$ cat config.mk
export PLATFORM = ihp-sg13g2
export DESIGN_NAME = dmd_frame_ctrl
export DESIGN_NICKNAME = d
export VERILOG_FILES = /design/src/rtl/dmd_frame_ctrl.sv
export SDC_FILE = /design/constraint.sdc
export NUM_CORES = 1
export LEC_CHECK = 0
export BUFFER_PORTS_ARGS = -buffer_cell sg13g2_buf_1
export CAP_MARGIN = 10
export CORE_UTILIZATION = 51
export DETAILED_ROUTE_END_ITERATION = 12
export PLACE_DENSITY = 0.86
export SYNTH_ARGS = -nofsm -noshare
export SYNTH_HDL_FRONTEND = slang
export SYNTH_SLANG_ARGS = --single-unit
$ cat constraint.sdc
create_clock -name clk -period 1.34 [get_ports clk]
set_input_delay 0.201 -clock clk [delete_from_list [all_inputs] [get_ports clk]]
set_output_delay 0.201 -clock clk [all_outputs]
set_load 0.02 [all_outputs]
$ cat src/rtl/dmd_frame_ctrl.sv
`default_nettype none
// ============================================================================
// Module   : dmd_frame_ctrl
// Brief    : Double-buffered DMD frame-buffer controller sharing one dot RAM
//            between the scan path and a host write port. The optional macro
//            DMD_CLEAR_ON_FLIP_EN zero-fills the new back page after each flip.
// Revision : 1.0
// ============================================================================
module dmd_frame_ctrl #(
   parameter int DOTS_X = 128,
   parameter int DOTS_Y = 39,
   parameter int DATA_W = 8,
   parameter int ADDR_W = 14
) (
   input  logic                        clk,
   input  logic                        rst_n,
   input  logic                        scan_req,
   input  logic [$clog2(DOTS_X)-1:0]   scan_x,
   input  logic [$clog2(DOTS_Y)-1:0]   scan_y,
   output logic                        scan_valid,
   output logic [DATA_W-1:0]           scan_data,
   input  logic                        frame_start,
   input  logic                        host_valid,
   output logic                        host_ready,
   input  logic [$clog2(DOTS_X)-1:0]   host_x,
   input  logic [$clog2(DOTS_Y)-1:0]   host_y,
   input  logic [DATA_W-1:0]           host_data,
   input  logic                        host_flip,
   output logic                        flip_pending,
   output logic                        front_page,
   output logic [ADDR_W-1:0]           ram_addr,
   output logic                        ram_we,
   output logic [DATA_W-1:0]           ram_wdata,
   input  logic [DATA_W-1:0]           ram_rdata
);

   localparam int c_x_w = $clog2(DOTS_X);
   localparam int c_y_w = $clog2(DOTS_Y);
   localparam logic [c_y_w-1:0] c_last_y = c_y_w'(DOTS_Y - 1);

   logic              r_front_page;
   logic              r_flip_pending;
   logic              r_rd_p1, r_rd_p2;
   logic              r_oor_p1, r_oor_p2;
   logic              r_scan_valid;
   logic [DATA_W-1:0] r_scan_data;
   logic [ADDR_W-1:0] r_ram_addr;
   logic              r_ram_we;
   logic [DATA_W-1:0] r_ram_wdata;

   logic              w_idle;
   logic              w_flip;
   logic              w_host_acc;
   logic              w_clr_wr;
   logic [ADDR_W-1:0] w_clr_addr;

   assign w_flip     = frame_start && w_idle && (r_flip_pending || host_flip);
   assign host_ready = !scan_req && w_idle && !r_flip_pending;
   assign w_host_acc = host_valid && host_ready;

`ifdef DMD_CLEAR_ON_FLIP_EN
   typedef enum logic [0:0] {S_IDLE = 1'b0, S_CLEAR = 1'b1} state_t;
   localparam logic [c_x_w-1:0] c_last_x = c_x_w'(DOTS_X - 1);

   state_t           r_state, w_state_nxt;
   logic [c_x_w-1:0] r_clr_x, w_clr_x_nxt;
   logic [c_y_w-1:0] r_clr_y, w_clr_y_nxt;

   always_ff @(posedge clk or negedge rst_n) begin
      if (!rst_n) begin
         r_state <= S_IDLE;
         r_clr_x <= '0;
         r_clr_y <= '0;
      end else begin
         r_state <= w_state_nxt;
         r_clr_x <= w_clr_x_nxt;
         r_clr_y <= w_clr_y_nxt;
      end
   end

   // Scan reads steal the slot; the clear counter simply holds on those cycles.
   always_comb begin
      w_state_nxt = r_state;
      w_clr_x_nxt = r_clr_x;
      w_clr_y_nxt = r_clr_y;
      w_clr_wr    = 1'b0;
      case (r_state)
         S_IDLE: begin
            if (w_flip) begin
               w_state_nxt = S_CLEAR;
               w_clr_x_nxt = '0;
               w_clr_y_nxt = '0;
            end
         end
         S_CLEAR: begin
            if (!scan_req) begin
               w_clr_wr = 1'b1;
               if (r_clr_x == c_last_x) begin
                  w_clr_x_nxt = '0;
                  if (r_clr_y == c_last_y) begin
                     w_clr_y_nxt = '0;
                     w_state_nxt = S_IDLE;
                  end else begin
                     w_clr_y_nxt = r_clr_y + 1'b1;
                  end
               end else begin
                  w_clr_x_nxt = r_clr_x + 1'b1;
               end
            end
         end
         default: w_state_nxt = S_IDLE;
      endcase
   end

   assign w_idle     = (r_state == S_IDLE);
   assign w_clr_addr = {~r_front_page, r_clr_y, r_clr_x};
`else
   assign w_idle     = 1'b1;
   assign w_clr_wr   = 1'b0;
   assign w_clr_addr = '0;
`endif

   always_ff @(posedge clk or negedge rst_n) begin
      if (!rst_n) begin
         r_front_page   <= 1'b0;
         r_flip_pending <= 1'b0;
      end else if (w_flip) begin
         r_front_page   <= ~r_front_page;
         r_flip_pending <= 1'b0;
      end else if (host_flip) begin
         r_flip_pending <= 1'b1;
      end
   end

   // Single RAM slot per cycle: scan read, then clear write, then host write.
   always_ff @(posedge clk or negedge rst_n) begin
      if (!rst_n) begin
         r_ram_addr  <= '0;
         r_ram_we    <= 1'b0;
         r_ram_wdata <= '0;
      end else begin
         r_ram_we <= 1'b0;
         if (scan_req) begin
            r_ram_addr <= {r_front_page, scan_y, scan_x};
         end else if (w_clr_wr) begin
            r_ram_addr  <= w_clr_addr;
            r_ram_we    <= 1'b1;
            r_ram_wdata <= '0;
         end else if (w_host_acc) begin
            r_ram_addr  <= {~r_front_page, host_y, host_x};
            r_ram_we    <= (host_y <= c_last_y);
            r_ram_wdata <= host_data;
         end
      end
   end

   always_ff @(posedge clk or negedge rst_n) begin
      if (!rst_n) begin
         r_rd_p1      <= 1'b0;
         r_rd_p2      <= 1'b0;
         r_oor_p1     <= 1'b0;
         r_oor_p2     <= 1'b0;
         r_scan_valid <= 1'b0;
         r_scan_data  <= '0;
      end else begin
         r_rd_p1      <= scan_req;
         r_oor_p1     <= (scan_y > c_last_y);
         r_rd_p2      <= r_rd_p1;
         r_oor_p2     <= r_oor_p1;
         r_scan_valid <= r_rd_p2;
         if (r_rd_p2) begin
            r_scan_data <= r_oor_p2 ? '0 : ram_rdata;
         end
      end
   end

   assign front_page   = r_front_page;
   assign flip_pending = r_flip_pending;
   assign scan_valid   = r_scan_valid;
   assign scan_data    = r_scan_data;
   assign ram_addr     = r_ram_addr;
   assign ram_we       = r_ram_we;
   assign ram_wdata    = r_ram_wdata;

endmodule
`default_nettype wire

==> impl_results.rst, run 1 <==
.. list-table::
   :header-rows: 1

   * - Metric
     - Value
   * - Path class of the lowest-slack min-delay path
     - in2reg
   * - Total die area
     - ~0.012 mm^2
   * - Run status
     - finished, final reports clean
   * - Rel. slew slack
     - between 90% and 100%
   * - Most used flip-flop cell after synthesis
     - sg13g2_dfrbpq_1
   * - Count of unresolved DRC violations after routing
     - 0
   * - Static leakage
     - around 130 nW
   * - Synth top area cells
     - sg13g2_dfrbpq_1 62%, sg13g2_mux2_1 22%, sg13g2_mux2_2 3.3%
   * - Number of nets at the end of the flow
     - 260
   * - Nets in the synthesized netlist
     - roughly 160
   * - Number of vias per cell
     - ~5.4
   * - Depth of the most critical reg-to-reg path
     - 5
   * - Sink count of the clock tree
     - 38
   * - Number of vias in the routed layout
     - 1153
   * - Register Area
     - between 0.0015 and 0.002 mm^2
   * - Number of buffers inserted by post-CTS setup repair
     - 0
   * - Post-Route WL
     - between 6000 and 7000 um
   * - Top post-synthesis cells by count
     - 38 x sg13g2_dfrbpq_1, 37 x sg13g2_mux2_1, 8 x sg13g2_nor2b_1
   * - Number of buffers added by the clock tree synthesis step
     - 9
   * - Cell Chain, Critical Path
     - nand2b_2 -> buf_4 -> buf_1 -> mux2_1 -> mux2_1
   * - Crit path required time
     - approximately 1.5 ns
   * - Flop and latch count out of synthesis
     - 38
   * - Fin Setup TNS
     - 0 ns
   * - Floorplan die width
     - 112 um
   * - Number of cells in the finished layout apart from fillers
     - 212
   * - Wire per inst
     - 28.9 um
   * - Worst path bufs/invs
     - 2
   * - Post-synthesis cell area
     - approximately 0.003 mm^2
   * - GRT Overall Usage
     - roughly 7.2%
   * - Period Utilization, post-route
     - 78.9%
   * - Routed length on Metal3
     - about 2800 um
   * - Warnings, synthesis
     - 1
   * - Count of different cell masters after synthesis
     - 20
   * - Metal2 Wirelength
     - around 3300 um
   * - Max Cap Violations
     - 0
   * - Height of the chip
     - ~110 um
   * - Start point of the worst min-delay path
     - frame_start
   * - Cell total after placement
     - 201
   * - Number of cells traversed by the worst hold path
     - 2
   * - Well tap count
     - 0
   * - Setup slack, reg-to-reg
     - approximately 0.28 ns
   * - Antenna diode count
     - 0
   * - Capturing point of the worst reg2reg path
     - ram_addr[0]$_DFFE_PN0P_
   * - Worst hold endpoint
     - flip_pending$_DFFE_PN0P_
   * - Average cell area after synthesis
     - 26.5 um^2
   * - Final Hold Slack
     - ~0.12 ns
   * - Count of routing violations after the opening detailed-route iteration
     - between 40 and 50
   * - Critical path's slowest cell
     - sg13g2_dfrbpq_1
   * - Critical path startpoint category
     - flop
   * - Port Buffers
     - slightly above 80
   * - Worst reg2reg path startpoint
     - flip_pending$_DFFE_PN0P_
   * - Number of antenna violations at the first check in global routing
     - 0
   * - CTS H-Tree Depth
     - 3
   * - Router iterations before antenna repair
     - 4
   * - GRT Residual Overflow
     - 0
   * - Clk Latency, worst-skew pair
     - 0.22 ns
   * - Quantity of gates resized following cts
     - 0
   * - Share of the synthesized area in the top cell type
     - 62.1%
   * - Top delay family on crit path
     - multiplexers
   * - Clock transition at the register clock pins on the worst setup and hold paths after CTS
     - around 0.040 ns
   * - CORE AREA
     - 0.00548 mm^2
   * - Number of max-slew violations in the final report
     - 0
   * - Final HPWL DP
     - around 5200 um
   * - CP arrival
     - about 1.2 ns
   * - Cell chosen for the clock root
     - sg13g2_buf_4
   * - # hold bufs at CTS
     - 0
   * - Routed wire length on Metal4
     - approximately 55 um
   * - Initial standard-cell utilization of the core
     - a little over half
   * - Cell type with the largest total area after synthesis
     - sg13g2_dfrbpq_1
   * - Multi-input gate area
     - about 0.0010 mm^2
   * - Synth-to-layout area growth
     - 24.5%
   * - Cell count after synthesis
     - roughly 110
   * - Final number of setup-violating endpoints
     - 0
   * - Clock tree buffer depth
     - 2
   * - Filler instances
     - around 260
   * - Most common cell in the synthesized netlist
     - sg13g2_dfrbpq_1
   * - Number of nets with antenna violations after routing
     - 0
   * - Critical path class
     - reg2reg
   * - Share of cells above drive strength 1
     - under 10%
   * - Minimum period implied by the final worst setup slack
     - 1.06 ns
   * - Unrepaired setup endpoints after global routing
     - false
   * - Peak ir drop on the vdd network
     - approximately 0.0029 V
   * - Flip-flop count of the largest register, all copies and words added
     - 14
   * - Standard-cell rows
     - 19
   * - Final count of hold timing violations
     - 0
   * - I/O Pins
     - 83
   * - CP most frequent cell
     - sg13g2_mux2_1
   * - Highest achievable clock rate
     - approximately 950 MHz
   * - Power per standard cell area
     - between 700 and 800 mW/mm^2
   * - First-pass GRT wire length
     - between 9000 and 10000 um
   * - Final weighted congestion in routability-driven placement
     - 0.550
   * - Via count of the first global-routing pass
     - between 1000 and 1500
   * - Worst Max-Slew Pin Slew
     - roughly 0.22 ns
   * - Final core utilization
     - 68.1%
   * - Highest cell delay on the worst timing path
     - 0.23 ns
   * - Pin count of the biggest net entering global routing
     - 9
   * - Max-fanout violation count
     - 0
   * - Critical path endpoint category
     - flop
   * - Worst Path Max Fanout
     - 8
   * - CTS tree
     - built
   * - Clock Skew
     - 0.00117 ns
   * - Portion of the post-synthesis area used by sequential elements
     - 62.1%
   * - Design Power
     - about 2.6 mW
==> worst max-delay path by stage <==
| stage | start | to | cells after the start |
|---|---|---|---|
| global route | flip_pending$_DFFE_PN0P_ | ram_addr[0]$_DFFE_PN0P_ | 5 |
| finish | flip_pending$_DFFE_PN0P_ | ram_addr[0]$_DFFE_PN0P_ | 5 |
| detailed placement | scan_req | ram_wdata[7]$_DFFE_PN0P_ | 5 |
| floorplan | flip_pending$_DFFE_PN0P_ | ram_addr[0]$_DFFE_PN0P_ | 5 |
| CTS | flip_pending$_DFFE_PN0P_ | ram_addr[0]$_DFFE_PN0P_ | 5 |
| global placement | scan_req | ram_wdata[2]$_DFFE_PN0P_ | 5 |
==> final cells by class <==
cell class	instances	share of cell area [%]
clock inverter	2	0.292
sequential	38	49.9
inverter	1	0.146
multi-input combinational	68	27.2
clock buffer	9	3.50
timing repair buffer	94	19.0
==> placed cells by master (no fill, tap or decap) <==
master | synthesis | final
sg13g2_a21oi_1 | 2 | 2
sg13g2_buf_1 | 1 | 91
sg13g2_buf_2 | 1 | 1
sg13g2_buf_4 | 2 | 10
sg13g2_buf_8 | 1 | 1
sg13g2_dfrbpq_1 | 38 | 38
sg13g2_inv_1 | 1 | 3
sg13g2_mux2_1 | 37 | 37
sg13g2_mux2_2 | 5 | 5
sg13g2_nand2_1 | 3 | 3
sg13g2_nand2b_2 | 1 | 1
sg13g2_nand3_1 | 3 | 3
sg13g2_nand3b_1 | 1 | 1
sg13g2_nor2_1 | 4 | 4
sg13g2_nor2_2 | 1 | 1
sg13g2_nor2b_1 | 8 | 8
sg13g2_o21ai_1 | 1 | 1
sg13g2_or3_2 | 1 | 1
sg13g2_xnor2_1 | 1 | 1
==> kinds of logic (layout without fill, tap and decap cells) <==
| kind of cell | count (synthesis) | in the layout | share of synthesized area, % |
|---|---|---|---|
| xor+xnor | 1 | 1 | 0.484 |
| buf+inv | 7 | 106 | 4.00 |
| flops | 38 | 38 | 62.1 |
| mux | 42 | 42 | 25.7 |
| simple gates | 22 | 22 | 6.78 |
| compound gates | 3 | 3 | 0.908 |
==> per-stage QoR <==
step	area, um^2	setup slack (ns)
6_report	3730	0.283
5_1_grt	3730	0.228
4_1_cts	3730	0.276
3_5_place_dp	3590	0.287
3_3_place_gp	3590	0.329
2_1_floorplan	3000	0.430
==> per-layer routing <==
metal   track usage [%]  up-vias  share of wire, %
Metal3             11.4       12                45
Metal5                0        -                 0
Metal4                0        0              0.90
Metal1                -      622                 -
Metal2             18.2      519                54
==> report_power, final <==
| group | switching (mW) | internal [mW] | total [mW] |
|---|---|---|---|
| Sequential | 0.0578 | 1.70 | 1.75 |
| Combinational | 0.208 | 0.190 | 0.398 |
| Clock | 0.241 | 0.250 | 0.491 |
| Total | 0.507 | 2.14 | 2.64 |
Power figures use the tool's default switching activity.
==> inputs of run 2 (changes only) <==
- CORE_UTILIZATION: 51 -> 43
- PLACE_DENSITY: 0.86 -> 0.77
- clock period: 1.34 -> 0.93 ns (I/O delays scaled with it)
==> impl_results.rst, run 2 (same netlist as run 1, synthesis figures left out) <==
.. list-table::
   :header-rows: 1

   * - Metric
     - Value
   * - Port Buffers
     - between 80 and 90
   * - First-pass GRT wire length
     - about 8700 um
   * - Clk Latency, worst-skew pair
     - 0.22 ns
   * - Power Internal
     - ~3 mW
   * - Antenna diode count
     - 0
   * - Well tap count
     - 0
   * - Highest achievable clock rate
     - ~1200 MHz
   * - Post-Route WL
     - 5610 um
   * - Clock Skew
     - ~0.0027 ns
   * - Quantity of gates resized following cts
     - 0
   * - Static leakage
     - 195 nW
   * - CORE AREA
     - between 0.006 and 0.007 mm^2
   * - Minimum period implied by the final worst setup slack
     - 0.847 ns
   * - Pin count of the biggest net entering global routing
     - 9
   * - Height of the chip
     - around 120 um
   * - Start point of the worst min-delay path
     - frame_start
   * - Number of buffers added by the clock tree synthesis step
     - 9
   * - Sink count of the clock tree
     - 38
   * - Final count of hold timing violations
     - 0
   * - Clock Power Share
     - a little under a fifth
   * - CTS H-Tree Depth
     - 3
   * - Total die area
     - ~0.014 mm^2
   * - Critical path endpoint category
     - flop
   * - Routed wire length on Metal4
     - 0 um
   * - Share of total power consumed by net switching
     - roughly 19%
   * - I/O Pins
     - 83
   * - Initial standard-cell utilization of the core
     - between 40% and 50%
   * - Part of the total power dissipated in combinational logic
     - between 10% and 20%
   * - Number of nets with antenna violations after routing
     - 0
   * - Number of vias in the routed layout
     - 1094
   * - Critical path startpoint category
     - flop
   * - Clock transition at the register clock pins on the worst setup and hold paths after CTS
     - around 0.04 ns
   * - Final std cell area, no fill
     - roughly 0.0038 mm^2
   * - Metal2 Wirelength
     - around 2500 um
   * - Final HPWL DP
     - around 4700 um
   * - Worst Path Max Fanout
     - 7
   * - CP arrival
     - around 0.95 ns
   * - Path class of the lowest-slack min-delay path
     - in2reg
   * - GRT Overall Usage
     - 5.84%
   * - Via count of the first global-routing pass
     - roughly 1300
   * - Critical path class
     - reg2reg
   * - Filler instances
     - around 370
   * - Synth-to-layout area growth
     - 25.7%
   * - Fin Setup TNS
     - 0 ns
   * - Routed length on Metal3
     - 3110 um
   * - Share of cells above drive strength 1
     - about an eighth
   * - Number of vias per cell
     - 5.11
   * - Max-fanout violation count
     - 0
   * - Cell chosen for the clock root
     - sg13g2_buf_4
   * - Final Hold Slack
     - 0.0474 ns
   * - Max Cap Violations
     - 0
   * - Final weighted congestion in routability-driven placement
     - 0.565
   * - Worst hold endpoint
     - flip_pending$_DFFE_PN0P_
   * - Worst Max-Slew Pin Slew
     - approximately 0.16 ns
   * - Flip-flop count of the largest register, all copies and words added
     - 14
   * - Final number of setup-violating endpoints
     - 0
   * - Rel. slew slack
     - between 90% and 100%
   * - Run status
     - finished, final reports clean
   * - Standard-cell rows
     - 21
   * - Worst reg2reg path startpoint
     - flip_pending$_DFFE_PN0P_
   * - Floorplan die width
     - around 120 um
   * - Depth of the most critical reg-to-reg path
     - 4
   * - Number of nets at the end of the flow
     - between 200 and 300
   * - Number of buffers inserted by post-CTS setup repair
     - 0
   * - Number of cells traversed by the worst hold path
     - 2
   * - Number of antenna violations at the first check in global routing
     - 0
   * - Clock tree buffer depth
     - 2
   * - Switching power summed over all nets
     - 703 uW
   * - Count of unresolved DRC violations after routing
     - 0
   * - Number of max-slew violations in the final report
     - 0
   * - Total cell area at the placement stage
     - approximately 0.0036 mm^2
   * - Count of routing violations after the opening detailed-route iteration
     - 43
   * - Router iterations before antenna repair
     - 4
   * - # hold bufs at CTS
     - 0
   * - Wire per inst
     - around 26 um
   * - Capturing point of the worst reg2reg path
     - ram_addr[4]$_DFFE_PN0P_
   * - CTS tree
     - built
   * - Period Utilization, post-route
     - around nine tenths
   * - Setup slack, reg-to-reg
     - 0.08 ns
   * - Most frequent standard cell in the layout excluding fill and tap cells
     - sg13g2_buf_1
   * - Crit path required time
     - 1.03 ns
   * - Peak ir drop on the vdd network
     - 0.00423 V
   * - Power per standard cell area
     - about 1000 mW/mm^2
   * - Share of total power in sequential cells
     - approximately 67%
   * - Unrepaired setup endpoints after global routing
     - false
   * - Leading cell types in the layout, fill and taps excluded
     - 86 x sg13g2_buf_1, 38 x sg13g2_dfrbpq_1, 37 x sg13g2_mux2_1
   * - GRT Residual Overflow
     - 0
## run 2: cell count changes in the layout (fill, tap and decap cells not counted), sizes merged
cell	change
buf	+2
## run 2: power by group through the flow
stage,sequential [mW],combinational (mW),clock (mW)
2_1_floorplan,2.65,0.239,0
3_3_place_gp,2.54,0.574,0
3_5_place_dp,2.54,0.580,0
4_1_cts,2.52,0.581,0.722
5_1_grt,2.54,0.619,0.798
6_report,2.52,0.570,0.701
## run 2: final cells by class
type                       count  area [um^2]  share of cell area (%)
sequential                    38         1860                    49.4
multi-input combinational     68         1020                    27.0
timing repair buffer          96          744                    19.7
clock buffer                   9          131                    3.47
clock inverter                 2         10.9                   0.289
inverter                       1         5.44                   0.144
## run 2: stage by stage
stage	worst slack (ns)	utilization [%]	power [mW]	instances
detailed placement	0.0830	55.0	3.12	203
global placement	0.107	55.0	3.12	203
floorplan	0.0202	-	2.89	113
global route	0.0358	57.2	3.96	214
CTS	0.0816	57.2	3.83	214
finish	0.0830	57.2	3.79	214
## run 2: layer usage
layer   vias to the layer above  GRT usage [%]  part of all wire (%)
Metal1                      625              -                     -
Metal2                      469           12.7                    45
Metal3                        0           10.9                    55
Metal4                        0              0                     0
Metal5                        -              0                     0
## run 2: worst max-delay path, cell delays in order (launching register included)
cell and delay (ns):
sg13g2_dfrbpq_1 0.20, sg13g2_nand2b_2 0.11, sg13g2_buf_2 0.13, sg13g2_mux2_1 0.18, sg13g2_mux2_1 0.11
## run 2: worst max path at each step
stage	startpoint	slack, ns	endpoint	cells past startpoint
floorplan	flip_pending$_DFFE_PN0P_	0.02	ram_addr[0]$_DFFE_PN0P_	5
global placement	scan_req	0.11	ram_wdata[1]$_DFFE_PN0P_	5
detailed placement	flip_pending$_DFFE_PN0P_	0.08	ram_addr[4]$_DFFE_PN0P_	4
CTS	flip_pending$_DFFE_PN0P_	0.08	ram_addr[4]$_DFFE_PN0P_	4
global route	flip_pending$_DFFE_PN0P_	0.04	ram_addr[4]$_DFFE_PN0P_	4
finish	flip_pending$_DFFE_PN0P_	0.08	ram_addr[4]$_DFFE_PN0P_	4
==> inputs of run 3 (changes only) <==
- BUFFER_PORTS_ARGS: -buffer_cell sg13g2_buf_1 -> unset
- CORE_UTILIZATION: 43 -> 54
- CTS_CLUSTER_SIZE: unset -> 8
- DONT_BUFFER_PORTS: unset -> 1
- PLACE_DENSITY: 0.77 -> 0.76
==> impl_results.rst, run 3 (same netlist as run 1, synthesis figures left out) <==
.. list-table::
   :header-rows: 1

   * - Metric
     - Value
   * - Run status
     - finished, final reports clean
   * - Worst reg2reg path startpoint
     - flip_pending$_DFFE_PN0P_
   * - Standard-cell rows
     - 19
   * - Rel. slew slack
     - 93.1%
   * - Max-fanout violation count
     - 0
   * - Share of cells above drive strength 1
     - 15.6%
   * - Highest cell delay on the worst timing path
     - approximately 0.2 ns
   * - Top delay family on crit path
     - multiplexers
   * - Synth-to-layout area growth
     - 4.90%
   * - Minimum period implied by the final worst setup slack
     - around 0.9 ns
   * - Peak ir drop on the vdd network
     - 0.00749 V
   * - Clk Latency, worst-skew pair
     - approximately 0.21 ns
   * - Design Power
     - between 3 and 4 mW
   * - Cell chosen for the clock root
     - sg13g2_buf_4
   * - Count of routing violations after the opening detailed-route iteration
     - 33
   * - Depth of the most critical reg-to-reg path
     - 4
   * - Number of antenna violations at the first check in global routing
     - 0
   * - Cell Chain, Critical Path
     - nand2b_2 -> buf_2 -> mux2_1 -> mux2_1
   * - CP arrival
     - between 0.9 and 1 ns
   * - Well tap count
     - 0
   * - Period Utilization, post-route
     - roughly 95%
   * - Pin count of the biggest net entering global routing
     - 39
   * - Post-Route WL
     - 5460 um
   * - Number of buffers inserted by post-CTS setup repair
     - 0
   * - Final count of hold timing violations
     - 0
   * - Max Cap Violations
     - 0
   * - Final number of setup-violating endpoints
     - 0
   * - Wire per inst
     - around 43 um
   * - Critical path endpoint category
     - flop
   * - Sink count of the clock tree
     - 38
   * - Capturing point of the worst reg2reg path
     - ram_addr[5]$_DFFE_PN0P_
   * - Port Buffers
     - 0
   * - Setup slack, reg-to-reg
     - between 0.05 and 0.06 ns
   * - GRT Residual Overflow
     - 0
   * - Crit path required time
     - 1.03 ns
   * - Number of max-slew violations in the final report
     - 0
   * - Number of buffers added by the clock tree synthesis step
     - 9
   * - CTS H-Tree Depth
     - 3
   * - I/O Pins
     - 83
   * - Highest achievable clock rate
     - approximately 1100 MHz
   * - Final weighted congestion in routability-driven placement
     - 0.574
   * - Worst path bufs/invs
     - 1
   * - Flip-flop count of the largest register, all copies and words added
     - 14
   * - Final core utilization
     - between 50% and 60%
   * - Number of vias per cell
     - slightly below 7
   * - CP most frequent cell
     - sg13g2_mux2_1
   * - Floorplan die width
     - around 110 um
   * - First-pass GRT wire length
     - just under 8000 um
   * - Critical path startpoint category
     - flop
   * - Via count of the first global-routing pass
     - around 1000
   * - Router iterations before antenna repair
     - 4
   * - Power per standard cell area
     - about 1200 mW/mm^2
   * - Total die area
     - between 0.01 and 0.015 mm^2
   * - Fin Setup TNS
     - 0 ns
   * - Worst Path Max Fanout
     - 8
   * - Critical path's slowest cell
     - sg13g2_dfrbpq_1
   * - Height of the chip
     - approximately 110 um
   * - Unrepaired setup endpoints after global routing
     - false
   * - Worst Max-Slew Pin Slew
     - ~0.17 ns
   * - Clock tree buffer depth
     - 2
   * - CTS tree
     - built
   * - CORE AREA
     - between 0.005 and 0.006 mm^2
   * - Leading cell types in the layout, fill and taps excluded
     - 38 x sg13g2_dfrbpq_1, 37 x sg13g2_mux2_1, 10 x sg13g2_buf_4
   * - Static leakage
     - about 160 nW
   * - Critical path class
     - reg2reg
   * - Number of nets with antenna violations after routing
     - 0
   * - Clock transition at the register clock pins on the worst setup and hold paths after CTS
     - 0.04 ns
   * - Number of nets at the end of the flow
     - 176
   * - Count of unresolved DRC violations after routing
     - 0
   * - Path class of the lowest-slack min-delay path
     - in2async
   * - Most frequent standard cell in the layout excluding fill and tap cells
     - sg13g2_dfrbpq_1
   * - Clock Skew
     - approximately 0.0029 ns
   * - Initial standard-cell utilization of the core
     - 56.5%
   * - Number of vias in the routed layout
     - roughly 900
   * - GRT Overall Usage
     - under 10%
   * - Antenna diode count
     - 0
-- run 3: what timing repair did --
action | in CTS | in global routing
hold endpoints to repair | 3 | 1
hold buffers | 3 | 1
endpoints found under the setup margin | 0 | 5
gates resized for setup | 0 | 1
-- run 3: area by class of cell --
cell class                      count  area, um^2
Fill cell                         246        2160
Timing Repair Buffer               10         120
Multi-Input combinational cell     68        1020
Sequential cell                    38        1860
Clock inverter                      2        10.9
Inverter                            1        5.44
Clock buffer                        9         131
-- run 3: per-layer routing --
metal	GRT usage [%]	wire (um)	share of wire [%]	vias up
Metal1	-	-	-	451
Metal2	16.7	3030	55	429
Metal3	9.63	2420	44	4
Metal4	0	14	0.26	0
Metal5	0	0	0	-
-- run 3: worst max-delay path by stage --
stage / start / depth (start not counted) / endpoint / slack [ns]
2_1_floorplan: flip_pending$_DFFE_PN0P_ / 5 / ram_addr[0]$_DFFE_PN0P_ / 0.02
3_3_place_gp: flip_pending$_DFFE_PN0P_ / 4 / ram_addr[7]$_DFFE_PN0P_ / 0.06
3_5_place_dp: flip_pending$_DFFE_PN0P_ / 4 / ram_addr[11]$_DFFE_PN0P_ / 0.03
4_1_cts: flip_pending$_DFFE_PN0P_ / 4 / ram_addr[11]$_DFFE_PN0P_ / 0.01
5_1_grt: flip_pending$_DFFE_PN0P_ / 4 / ram_addr[4]$_DFFE_PN0P_ / 0.007
6_report: flip_pending$_DFFE_PN0P_ / 4 / ram_addr[5]$_DFFE_PN0P_ / 0.05
-- run 3: through the flow --
stage	hold slack, ns	cell area, um^2	worst slack [ns]	cells
final	0.0229	3140	0.0510	128
after global routing	0.0102	3140	0.00719	128
after CTS	0.00275	3130	0.0111	127
after detailed placement	0.182	2940	0.0267	113
after global placement	0.183	2940	0.0643	113
after floorplan	0.172	3000	0.0202	113
-- run 3: power breakdown --
part	internal [mW]	total [mW]	switching [mW]
Sequential	2.45	2.67	0.225
Clock	0.361	0.710	0.349
Combinational	0.184	0.256	0.0729
Total	2.99	3.64	0.647
